===== config.mk =====
export PLATFORM = ihp-sg13g2
export DESIGN_NAME = rtc_lectura_pantalla
export DESIGN_NICKNAME = d
export VERILOG_FILES = /design/src/rtl/rtc_pkg.sv /design/src/rtl/contador_fase.sv /design/src/rtl/rtc_lectura_pantalla.sv
export SDC_FILE = /design/constraint.sdc
export NUM_CORES = 1
export LEC_CHECK = 0
export BUFFER_PORTS_ARGS = -buffer_cell sg13g2_buf_2
export CORE_MARGIN = 20
export CORE_UTILIZATION = 35
export CTS_CLUSTER_DIAMETER = 150
export DETAILED_ROUTE_END_ITERATION = 8
export PLACE_DENSITY = 0.61
export SLEW_MARGIN = 0
export SYNTH_ARGS = -nofsm -noshare
export SYNTH_HDL_FRONTEND = slang
export SYNTH_SLANG_ARGS = --single-unit

===== constraint.sdc =====
create_clock -name reloj -period 2.1 [get_ports reloj]
set_input_delay 0.315 -clock reloj [delete_from_list [all_inputs] [get_ports reloj]]
set_output_delay 0.315 -clock reloj [all_outputs]
set_load 0.1 [all_outputs]

===== src/rtl/rtc_pkg.sv =====
// rtl/rtc_pkg.sv - shared states, register indices and RTC address table for the display read sequencer
package rtc_pkg;

  localparam int N_REG     = 9;
  localparam int ANCHO_IDX = 4;

  typedef enum logic [2:0] {
    REPOSO,
    DIR,
    ESP1,
    DATO,
    ESP2,
    COMMIT
  } estado_t;

  localparam logic [ANCHO_IDX-1:0] IDX_SEG     = 4'd0;
  localparam logic [ANCHO_IDX-1:0] IDX_MIN     = 4'd1;
  localparam logic [ANCHO_IDX-1:0] IDX_HORA    = 4'd2;
  localparam logic [ANCHO_IDX-1:0] IDX_DIA     = 4'd3;
  localparam logic [ANCHO_IDX-1:0] IDX_MES     = 4'd4;
  localparam logic [ANCHO_IDX-1:0] IDX_ANIO    = 4'd5;
  localparam logic [ANCHO_IDX-1:0] IDX_CR_SEG  = 4'd6;
  localparam logic [ANCHO_IDX-1:0] IDX_CR_MIN  = 4'd7;
  localparam logic [ANCHO_IDX-1:0] IDX_CR_HORA = 4'd8;

  // RTC bus address for each shadow slot, in sweep order
  function automatic logic [7:0] dir_reg(input logic [ANCHO_IDX-1:0] idx);
    logic [7:0] d;
    case (idx)
      IDX_SEG:     d = 8'h21;
      IDX_MIN:     d = 8'h22;
      IDX_HORA:    d = 8'h23;
      IDX_DIA:     d = 8'h24;
      IDX_MES:     d = 8'h25;
      IDX_ANIO:    d = 8'h26;
      IDX_CR_SEG:  d = 8'h41;
      IDX_CR_MIN:  d = 8'h42;
      IDX_CR_HORA: d = 8'h43;
      default:     d = 8'h00;
    endcase
    return d;
  endfunction

endpackage


===== src/rtl/contador_fase.sv =====
// rtl/contador_fase.sv - bus phase counter with clear and terminal-count flag
module contador_fase #(
  parameter int T_PULSO = 10,
  parameter int ANCHO_T = 8
) (
  input  logic reloj,
  input  logic resetM,
  input  logic limpiar,
  output logic fin
);

  logic [ANCHO_T-1:0] cuenta;

  always_ff @(posedge reloj) begin
    if (resetM || limpiar) cuenta <= '0;
    else                   cuenta <= cuenta + 1'b1;
  end

  assign fin = (cuenta == ANCHO_T'(T_PULSO - 1));

endmodule


===== src/rtl/rtc_lectura_pantalla.sv =====
// rtl/rtc_lectura_pantalla.sv - sweeps 9 RTC registers into a shadow bank and commits them atomically
module rtc_lectura_pantalla
  import rtc_pkg::*;
#(
  parameter int T_PULSO = 10,
  parameter int ANCHO_T = 8
) (
  input  logic        reloj,
  input  logic        resetM,
  input  logic        iniciar,
  input  logic [7:0]  dato_in,
  output logic [7:0]  dato_out,
  output logic        dato_oe,
  output logic        cs_n,
  output logic        rd_n,
  output logic        wr_n,
  output logic        ad,
  output logic [23:0] hora,
  output logic [23:0] fecha,
  output logic [23:0] crono,
  output logic        ocupado,
  output logic        actualizado
);

  estado_t              estado, estado_sig;
  logic [ANCHO_IDX-1:0] indice;
  logic [7:0]           sombra [N_REG];
  logic                 fin, limpiar, ultimo;

  assign ultimo  = (indice == IDX_CR_HORA);
  // Every phase exit happens on fin, so clearing on fin restarts the count for the next phase
  assign limpiar = fin || (estado == REPOSO) || (estado == COMMIT);

  contador_fase #(.T_PULSO(T_PULSO), .ANCHO_T(ANCHO_T)) u_fase (
    .reloj   (reloj),
    .resetM  (resetM),
    .limpiar (limpiar),
    .fin     (fin)
  );

  always_ff @(posedge reloj) begin
    if (resetM) begin
      estado <= REPOSO;
      indice <= '0;
      hora   <= '0;
      fecha  <= '0;
      crono  <= '0;
      for (int i = 0; i < N_REG; i++) sombra[i] <= '0;
    end else begin
      estado <= estado_sig;
      if (estado == REPOSO && iniciar)         indice <= '0;
      if (estado == ESP2 && fin && !ultimo)    indice <= indice + 4'd1;
      if (estado == DATO && fin)               sombra[indice] <= dato_in;
      // Outputs update on the edge that enters COMMIT, so data is valid while actualizado is high
      if (estado == ESP2 && fin && ultimo) begin
        hora  <= {sombra[IDX_HORA],    sombra[IDX_MIN],    sombra[IDX_SEG]};
        fecha <= {sombra[IDX_DIA],     sombra[IDX_MES],    sombra[IDX_ANIO]};
        crono <= {sombra[IDX_CR_HORA], sombra[IDX_CR_MIN], sombra[IDX_CR_SEG]};
      end
    end
  end

  always_comb begin
    estado_sig = estado;
    cs_n       = 1'b1;
    rd_n       = 1'b1;
    wr_n       = 1'b1;
    ad         = 1'b0;
    dato_oe    = 1'b0;
    dato_out   = 8'h00;
    case (estado)
      REPOSO: if (iniciar) estado_sig = DIR;
      DIR: begin
        cs_n     = 1'b0;
        wr_n     = 1'b0;
        dato_oe  = 1'b1;
        dato_out = dir_reg(indice);
        if (fin) estado_sig = ESP1;
      end
      ESP1: if (fin) estado_sig = DATO;
      DATO: begin
        cs_n = 1'b0;
        rd_n = 1'b0;
        ad   = 1'b1;
        if (fin) estado_sig = ESP2;
      end
      ESP2: begin
        ad = 1'b1;
        if (fin) estado_sig = ultimo ? COMMIT : DIR;
      end
      COMMIT:  estado_sig = REPOSO;
      default: estado_sig = REPOSO;
    endcase
  end

  assign ocupado     = (estado != REPOSO);
  assign actualizado = (estado == COMMIT);

endmodule


==> key figures, run 1 <==
Run status
  – Outcome: complete, but fails checks
  – Failing checks: fanout limit

Placed design
  – Placed wire-length estimate: 19190 µm
  – Port Buffers: 94
  – Cell count after placement: 1027
  – Routability Congestion: a little under 0.5

Drt
  – Initial DRC count: 192
  – Antenna-violating nets left: 0
  – Post-Route WL: between 20000 and 30000 µm
  – Pre-antenna DRT Iters: 4
  – Residual DRC count: 0
  – DR vias: 5504
  – Wire per inst: 23.60 µm
  – Vias per cell: 5.096

Final layout
  – Finished Layout Cells: ~1100
  – Most common cell after layout, fill and taps aside: nand2_1
  – Area Growth Syn to Fin: 25.98%
  – Nets: roughly 1100
  – Post-layout util: 45.18%
  – # diodes: 0
  – Share of cells above drive strength 1: 14.26%
  – Most frequent cells in the layout: 186 x nand2_1, 164 x dfrbpq_1, 164 x tiehi

Synthesis
  – Number of synthesized register bits: 164
  – Top post-synthesis cells by area: dfrbpq_1 59%, nand2_1 10%, mux2_1 5.6%
  – Avg Inst Size Synth: 18.07 µm²
  – Synth cell types: 32
  – Post-Syn Area: 13610 µm²
  – Synthesis Warnings: 1
  – Leading area contributor after synthesis: dfrbpq_1
  – Cells after Synth: 753
  – Synth Flop Type: dfrbpq_1
  – Sequential area share after synthesis: 59.05%
  – Post-synth top area share: 59.05%

Timing
  – Setup Viol. Count Final: 0
  – Worst-margin pin slew: just under 0.4 ns
  – Crit share post-route: 79.77%
  – Highest clock rate: 0.5969 GHz
  – RSZ-0062 raised after global routing: false
  – Tmin final: around 1.7 ns
  – Setup_tns: 0 ns
  – Final Hold Viols: 0
  – Final max-slew violation count: 0
  – Max-fanout violation count: 1
  – Setup Skew: between 0.015 and 0.02 ns
  – Rel. slew slack: 84.20%

CTS
  – Clock Tree Buf Depth: 3
  – Resize count post-CTS: 0
  – CTS sink count: 164
  – Worst-Skew Late Latency: around 0.38 ns
  – CTS tree: built
  – Clk slew on worst S/H paths: 0.03 ns
  – Clock buffer count from CTS: 49
  – CTS root buffer: buf_8
  – Post-CTS Hold Buffers: 0
  – H-tree depth: 5
  – Setup bufs post-CTS: 0

Worst hold path
  – Hold Crit Start: dato_in[4]
  – Hold crit path type: input pin to flop
  – Worst Hold End: sombra[0][4]
  – Hold Path Depth: 2

Run
  – Max-cap check violation count: 0

Worst setup path
  – RR Startpoint: u_fase.cuenta[6]
  – Crit end category: flop
  – Critical path data required time: 2.35 ns
  – Startpoint types: flop
  – CP arrival: between 1.5 and 2 ns
  – Max FO, Critical Path: 8
  – RR Endpoint: hora[8]
  – Worst Setup Path Type: flop to flop
  – R2R Setup Slk: 0.42 ns
  – Worst R2R Path Depth: 7

Die
  – Die area: 56250 µm²
  – Die width: 237.2 µm
  – Die H: 237.2 µm
  – Starting density of the core: between 30% and 40%
  – Core Area: 37940 µm²
  – I/O pins: 98
  – # rows: between 50 and 60
  – TAP cells: 0

GRT
  – First-pass GRT wire length: 39810 µm
  – Global Route Metal3 Usage: around 10%
  – All-layer global routing usage: slightly above 6%
  – GRT Metal2 Usage: 14.93%
  – Gr ovfl total: 0
  – Metal4 Use GR: 0%
  – Vias in the first global route: 6086
  – Antenna violations before repair: 0
  – Largest net degree at the start of global routing: 17
  – Global-route layer with the greatest usage: Metal2

Power
  – VDD IR-drop max: roughly 5600 µV
  – Pleak: 1379 nW
  – Pwr dens: 450.0 nW/µm²
-- critical path, stage by stage, from the launching register on --
cell and delay (ns):
dfrbpq_1 0.19, or4_1 0.25, or3_1 0.24, nor3_1 0.26, buf_1 0.24, buf_1 0.20, nand2_1 0.10, a21oi_1 0.08
-- how the worst max path moves through the flow --
stage,from,endpoint,slack (ns),cells after the start
after floorplan,estado[1],sombra[5][5],0.1,8
after global placement,u_fase.cuenta[6],hora[7],0.45,7
after detailed placement,u_fase.cuenta[6],hora[4],0.38,7
after CTS,u_fase.cuenta[6],hora[4],0.39,7
after global routing,u_fase.cuenta[6],hora[4],0.26,7
final,u_fase.cuenta[6],hora[8],0.42,7
-- logic make-up (layout without fill, tap and decap cells) --
| family | Yosys count | after routing | synth area share (%) |
|---|---|---|---|
| AND/OR/NAND/NOR | 335 | 335 | 20.51 |
| flip-flops | 164 | 164 | 59.05 |
| AO/OA/AOI/OAI | 128 | 128 | 8.774 |
| buffers and inverters | 73 | 235 | 5.001 |
| multiplexers | 42 | 42 | 5.601 |
| XOR/XNOR | 9 | 9 | 0.9601 |
| other | 2 | 167 | 0.1067 |
-- cells in the mapped netlist, types with 10 or more instances --
cell type and count:
nand2_1 187, dfrbpq_1 164, a21oi_1 79, mux2_1 42, nor2b_1 41, o21ai_1 40
nand2b_1 38, buf_1 37, buf_2 22, nor2_1 21, and2_1 10
-- layer usage --
| layer | routed length [µm] | part of all wire (%) |
|---|---|---|
| Metal5 | 0 | 0 |
| Metal2 | 13570 | 53 |
| Metal3 | 11670 | 46 |
| Metal4 | 253 | 0.99 |
-- state kept, by name (all words and copies together) (netlist names), named ones only --
| name | count |
|---|---|
| indice | 4 |
| crono | 24 |
| u_fase.cuenta | 8 |
| estado | 3 |
| sombra | 72 |
| fecha | 24 |
| hora | 24 |
-- metrics by stage --
step                setup WS (ns)  power [mW]  cell area [µm²]  hold slack [ns]
finish                     0.4248       7.713            17140           0.1432
global route               0.2604       7.922            17140          0.09949
CTS                        0.3876       7.757            17140           0.1004
detailed placement         0.3777       4.448            15610           0.2810
global placement           0.4476       4.448            15610           0.2809
floorplan                 0.09829       4.405            14810           0.2712
-- where the power goes --
group / switching [mW] / internal, mW
clock: 1.03 / 2.26
combinational: 0.144 / 0.0375
sequential: 0.00260 / 4.23
total: 1.18 / 6.53
-- area by class of cell --
type	instances	area, µm²
fillers	2302	20800
flip-flops and latches	164	8034
multi-input cells	514	4884
clock buffers	49	1504
repair buffers	176	1450
tie cells	167	1212
inverters	6	34.47
clock inverters	4	21.77
Power figures use the tool's default switching activity.
==> run 2: changes to the inputs <==
PLACE_DENSITY = 0.63   (was 0.61)
clock period = 1.4 ns   (was 2.1 ns; I/O delays follow)
==> run 2 against run 1 <==
  * The run still ends with fanout limit unresolved
  * Critical path depth unchanged
  * Die area is the same
  * Clock power is 49% higher
  * Sequential power rose by 50%
  * Routed wire length rose by 2.5%
==> key figures, run 2 (synthesis gave the netlist of run 1 again) <==
Worst setup path
  – Buffers and inverters on the worst path: 3 (was 2)
  – Startpoint types: flop (unchanged)
  – RR Startpoint: u_fase.cuenta[7] (was u_fase.cuenta[6])
  – Crit end category: flop (unchanged)
  – CP max stage delay: 0.24 ns (was 0.26 ns)
  – CP arrival: 1.63 ns (was 1.92 ns)
  – CP delay by family, top: simple AND/OR/NAND/NOR gates (unchanged)
  – Slowest cell on the critical path: or4_1 (was nor3_1)
  – Worst Setup Path Type: flop to flop (unchanged)
  – Critical path data required time: 1.65 ns (was 2.35 ns)
  – Critical-path cell list: or4_1 -> buf_1 -> or3_1 -> buf_8 -> or4_1 -> buf_8 -> mux2_1 (was or4_1 -> or3_1 -> nor3_1 -> buf_1 -> buf_1 -> nand2_1 -> a21oi_1)
  – Worst Setup SP: u_fase.cuenta[7] (was u_fase.cuenta[6])
  – Max FO, Critical Path: 8 (unchanged)

GRT
  – First-pass GRT wire length: 39900 µm (was 39810 µm)
  – Gr ovfl total: 0 (unchanged)
  – All-layer global routing usage: 6.218% (was 6.173%)
  – Vias in the first global route: 6041 (was 6086)
  – Antenna violations before repair: 0 (unchanged)
  – Largest net degree at the start of global routing: 17 (unchanged)

Placed design
  – Routability Congestion: 0.4873 (was 0.4943)
  – Placed wire-length estimate: 19600 µm (was 19190 µm)
  – Port Buffers: 94 (unchanged)

Timing
  – Setup Skew: 0.01544 ns (was 0.01726 ns)
  – Tmin final: 1.381 ns (was 1.675 ns)
  – Rel. slew slack: 86.81% (was 84.20%)
  – Setup Viol. Count Final: 0 (unchanged)
  – Final Hold Viols: 0 (unchanged)
  – RSZ-0062 raised after global routing: true (was false)
  – Worst-margin pin slew: 0.3307 ns (was 0.3961 ns)
  – Highest clock rate: 0.7242 GHz (was 0.5969 GHz)
  – Max-fanout violation count: 1 (unchanged)
  – Crit share post-route: 98.64% (was 79.77%)
  – Final max-slew violation count: 0 (unchanged)
  – WHS: 0.03185 ns (was 0.1432 ns)

Drt
  – DR vias: 5746 (was 5504)
  – Antenna-violating nets left: 0 (unchanged)
  – Pre-antenna DRT Iters: 4 (unchanged)
  – Post-Route WL: 26130 µm (was 25490 µm)
  – Wire per inst: 23.12 µm (was 23.60 µm)
  – Initial DRC count: 245 (was 192)
  – Residual DRC count: 0 (unchanged)
  – Vias per cell: 5.085 (was 5.096)

Die
  – TAP cells: 0 (unchanged)
  – Die width: 237.2 µm (unchanged)
  – I/O pins: 98 (unchanged)
  – # rows: 51 (unchanged)
  – Die H: 237.2 µm (unchanged)
  – Starting density of the core: 35.86% (unchanged)
  – Die area: 56250 µm² (unchanged)
  – Core Area: 37940 µm² (unchanged)

Final layout
  – Most frequent cells in the layout: 169 x nand2_1, 164 x tiehi, 161 x dfrbpq_1 (was 186 x nand2_1, 164 x dfrbpq_1, 164 x tiehi)
  – Most common cell after layout, fill and taps aside: nand2_1 (unchanged)
  – Area Growth Syn to Fin: 34.15% (was 25.98%)
  – Biggest register: sombra (unchanged)
  – Max reg flops: 72 (unchanged)
  – Nets: 1138 (was 1089)
  – Post-layout util: 48.11% (was 45.18%)
  – Share of cells above drive strength 1: 20.97% (was 14.26%)
  – # diodes: 0 (unchanged)

Power
  – VDD IR-drop max: 16570 µV (was 5627 µV)
  – Pleak: 1342 nW (was 1379 nW)
  – Pwr dens: 634.6 nW/µm² (was 450.0 nW/µm²)

Run
  – Max-cap check violation count: 0 (unchanged)

CTS
  – Clk slew on worst S/H paths: 0.03 ns (about the same)
  – Post-CTS Hold Buffers: 0 (unchanged)
  – H-tree depth: 5 (unchanged)
  – CTS sink count: 164 (unchanged)
  – CTS tree: built (unchanged)
  – Clock Tree Buf Depth: 3 (unchanged)
  – Clock buffer count from CTS: 49 (unchanged)
  – Worst-Skew Late Latency: 0.38 ns (about the same)
  – CTS root buffer: buf_8 (unchanged)

Run status
  – Failing checks: fanout limit (unchanged)
  – Outcome: complete, but fails checks (unchanged)

Worst hold path
  – Hold crit path type: input pin to flop (unchanged)
  – Hold Crit Start: dato_in[0] (was dato_in[4])
run 2: area by class of cell:
class,count,area [µm²]
fillers,2201,19690
flip-flops and latches,164,8040
multi-input cells,514,5022
repair buffers,225,2410
clock buffers,50,1511
tie cells,167,1212
inverters,6,36.29
clock inverters,4,21.77
run 2: what timing repair did:
item                       in CTS  in global routing
setup buffers                   6                 18
setup endpoints to repair      30                117
pin swaps                       6                 16
gates resized for setup        11                 65
run 2: metrics by stage:
step / std cells / area [µm²] / worst slack [ns] / total power, mW / setup TNS, ns
global placement: 1052 / 16060 / -0.0008282 / 6.684 / -0.001413
global route: 1130 / 18250 / -0.06295 / 11.90 / -0.8119
detailed placement: 1052 / 16060 / -0.07394 / 6.684 / -0.4114
finish: 1130 / 18250 / 0.01910 / 11.58 / 0
floorplan: 918 / 14860 / -0.5914 / 6.608 / -40.80
CTS: 1112 / 17720 / 0.001392 / 11.64 / 0
run 2: worst paths after layout:
path         slack, ns           end  depth (start not counted)
max               0.02  sombra[8][1]                          7
max reg2reg       0.02  sombra[8][1]                          7
min               0.03  sombra[5][0]                          3
min reg2reg       0.28      hora[16]                          2
run 2: routing by layer:
layer   up-vias  wire, µm  global-route usage (%)
Metal4        0       296                       0
Metal5        -         0                       0
Metal2     2500     14100                   15.21
Metal3       58     11740                   10.17
Metal1     3188         -                       -
run 2: where the power goes:
group | total [mW] | switching [mW] | internal (mW)
sequential | 6.35 | 0.00315 | 6.34
combinational | 0.303 | 0.227 | 0.0763
clock | 4.93 | 1.53 | 3.40
total | 11.6 | 1.76 | 9.82
run 2: worst register-to-register path, delay by kind of cell (launching register included):
family / cells / stage delay [ns]
buffers and inverters: 3 / 0.29
multiplexers: 1 / 0.13
AND/OR/NAND/NOR: 3 / 0.65
flip-flops: 1 / 0.18
==> run 3: changes to the inputs <==
MAX_ROUTING_LAYER = Metal4   (was default)
==> run 3 against run 2 <==
  * The run still ends with fanout limit unresolved
  * Via count is 0.50% lower
  * Setup slack worse by 0.00061 ns
  * Clock power hardly changed
  * Register-to-register slack hardly changed
  * Maximum frequency hardly changed
  * Total power hardly changed
  * Routed wire length is 0.16% higher
  * Final cell count stayed put
  * First-iteration DRC count is 2.4% lower
  * Critical path depth stayed put
  * Critical path type unchanged
  * Die area stayed put
  * Non-clock buffer count stayed put
==> key figures, run 3 (synthesis gave the netlist of run 1 again) <==
Power
  – Final Power: 11.59 mW (was 11.58 mW)
  – Pleak: 1342 nW (unchanged)
  – Pwr dens: 635.0 nW/µm² (was 634.6 nW/µm²)
  – VDD IR-drop max: 16570 µV (about the same)

Timing
  – RSZ-0062 raised after global routing: true (unchanged)
  – Max-fanout violation count: 1 (unchanged)
  – Rel. slew slack: 86.38% (was 86.81%)
  – Setup Skew: 0.01463 ns (was 0.01544 ns)
  – Setup_tns: 0 ns (unchanged)
  – Tmin final: 1.382 ns (was 1.381 ns)
  – Setup Viol. Count Final: 0 (unchanged)
  – WHS: 0.02905 ns (was 0.03185 ns)
  – Crit share post-route: 98.68% (was 98.64%)
  – Worst-margin pin slew: 0.3416 ns (was 0.3307 ns)
  – Final Hold Viols: 0 (unchanged)
  – Final max-slew violation count: 0 (unchanged)
  – Highest clock rate: 0.7238 GHz (was 0.7242 GHz)

GRT
  – Gr ovfl total: 0 (unchanged)
  – Antenna violations before repair: 0 (unchanged)
  – Largest net degree at the start of global routing: 17 (unchanged)
  – First-pass GRT wire length: 40030 µm (was 39900 µm)
  – Vias in the first global route: 6099 (was 6041)
  – All-layer global routing usage: 8.616% (was 6.218%)

Drt
  – Initial DRC count: 239 (was 245)
  – Wire per inst: 23.16 µm (was 23.12 µm)
  – Vias per cell: 5.059 (was 5.085)
  – Pre-antenna DRT Iters: 4 (unchanged)
  – DR vias: 5717 (was 5746)
  – Post-Route WL: 26170 µm (was 26130 µm)
  – Antenna-violating nets left: 0 (unchanged)
  – Residual DRC count: 0 (unchanged)

Run
  – Max-cap check violation count: 0 (unchanged)

Final layout
  – Nets: 1138 (unchanged)
  – # fillers: 2201 (unchanged)
  – Reg area: 8040 µm² (unchanged)
  – Area Growth Syn to Fin: 34.15% (unchanged)
  – Max reg flops: 72 (unchanged)
  – Share of cells above drive strength 1: 20.97% (unchanged)
  – Area of the multi-input gates: 5022 µm² (unchanged)
  – Post-layout util: 48.11% (unchanged)
  – Most common cell after layout, fill and taps aside: nand2_1 (unchanged)
  – Most frequent cells in the layout: 169 x nand2_1, 164 x tiehi, 161 x dfrbpq_1 (unchanged)
  – # diodes: 0 (unchanged)
  – Biggest register: sombra (unchanged)
  – Final instance area: 18250 µm² (unchanged)

CTS
  – CTS tree: built (unchanged)
  – CTS root buffer: buf_8 (unchanged)
  – Clock Tree Buf Depth: 3 (unchanged)
  – Post-CTS Hold Buffers: 0 (unchanged)
  – Worst-Skew Late Latency: 0.38 ns (about the same)
  – H-tree depth: 5 (unchanged)
  – Clock buffer count from CTS: 49 (unchanged)
  – Clk slew on worst S/H paths: 0.03 ns (about the same)
  – CTS sink count: 164 (unchanged)

Die
  – Die area: 56250 µm² (unchanged)
  – Starting density of the core: 35.86% (unchanged)
  – Core Area: 37940 µm² (unchanged)
  – # rows: 51 (unchanged)
  – TAP cells: 0 (unchanged)
  – I/O pins: 98 (unchanged)
  – Die H: 237.2 µm (unchanged)
  – Die width: 237.2 µm (unchanged)

Placed design
  – Routability Congestion: 0.6023 (was 0.4873)
  – Cell Area, Placed: 16060 µm² (unchanged)
  – Placed wire-length estimate: 19600 µm (unchanged)
  – Port Buffers: 94 (unchanged)

Worst setup path
  – Critical path data required time: 1.65 ns (about the same)
  – R2R Setup Slk: 0.02 ns (about the same)
  – Crit end category: flop (unchanged)
  – Max FO, Critical Path: 8 (unchanged)
  – Worst Setup Path Type: flop to flop (unchanged)
  – CP arrival: 1.64 ns (was 1.63 ns)
  – Startpoint types: flop (unchanged)

Run status
  – Failing checks: fanout limit (unchanged)
  – Outcome: complete, but fails checks (unchanged)

Worst hold path
  – Hold crit path type: input pin to flop (unchanged)
## run 3: timing repair
item	CTS	global route
pin swaps	6	16
endpoints found under the setup margin	30	117
setup buffers	6	18
gates cloned	0	0
gates resized for setup	11	65
## run 3: worst max-delay path: stages, from the launching register on
cell and delay (ns):
dfrbpq_2 0.18, or4_1 0.22, buf_1 0.08, or3_1 0.19, buf_8 0.10, or4_1 0.24, buf_8 0.11, mux2_1 0.13
## run 3: where the power goes
part | switching, mW | internal, mW
Sequential | 0.00322 | 6.34
Combinational | 0.227 | 0.0763
Clock | 1.53 | 3.40
## run 3: metal layers
| layer | share of wire [%] | wire length, µm | track usage (%) | up-vias |
|---|---|---|---|---|
| Metal5 | 0 | 0 | - | - |
| Metal4 | 0.81 | 212 | 0 | 0 |
| Metal3 | 45 | 11720 | 10.16 | 50 |
| Metal2 | 54 | 14240 | 15.27 | 2483 |
| Metal1 | - | - | - | 3184 |
## run 3: area by class of cell
| type | instances | area share, % |
|---|---|---|
| clock inverters | 4 | 0.1193 |
| repair buffers | 225 | 13.20 |
| tie cells | 167 | 6.640 |
| clock buffers | 50 | 8.280 |
| multi-input cells | 514 | 27.51 |
| flip-flops and latches | 164 | 44.05 |
| inverters | 6 | 0.1988 |
## run 3: through the flow
step                std cells  worst slack, ns
floorplan                 918          -0.5914
global placement         1052       -0.0008282
detailed placement       1052         -0.07394
CTS                      1112         0.001392
global route             1130         -0.06497
finish                   1130          0.01849
## run 3: worst paths after layout
path	to	cells past startpoint	start
worst max-delay path	sombra[8][1]	7	u_fase.cuenta[7]
worst min-delay path	sombra[5][0]	3	dato_in[0]
worst max register to register	sombra[8][1]	7	u_fase.cuenta[7]
worst min register to register	hora[16]	2	sombra[2][0]
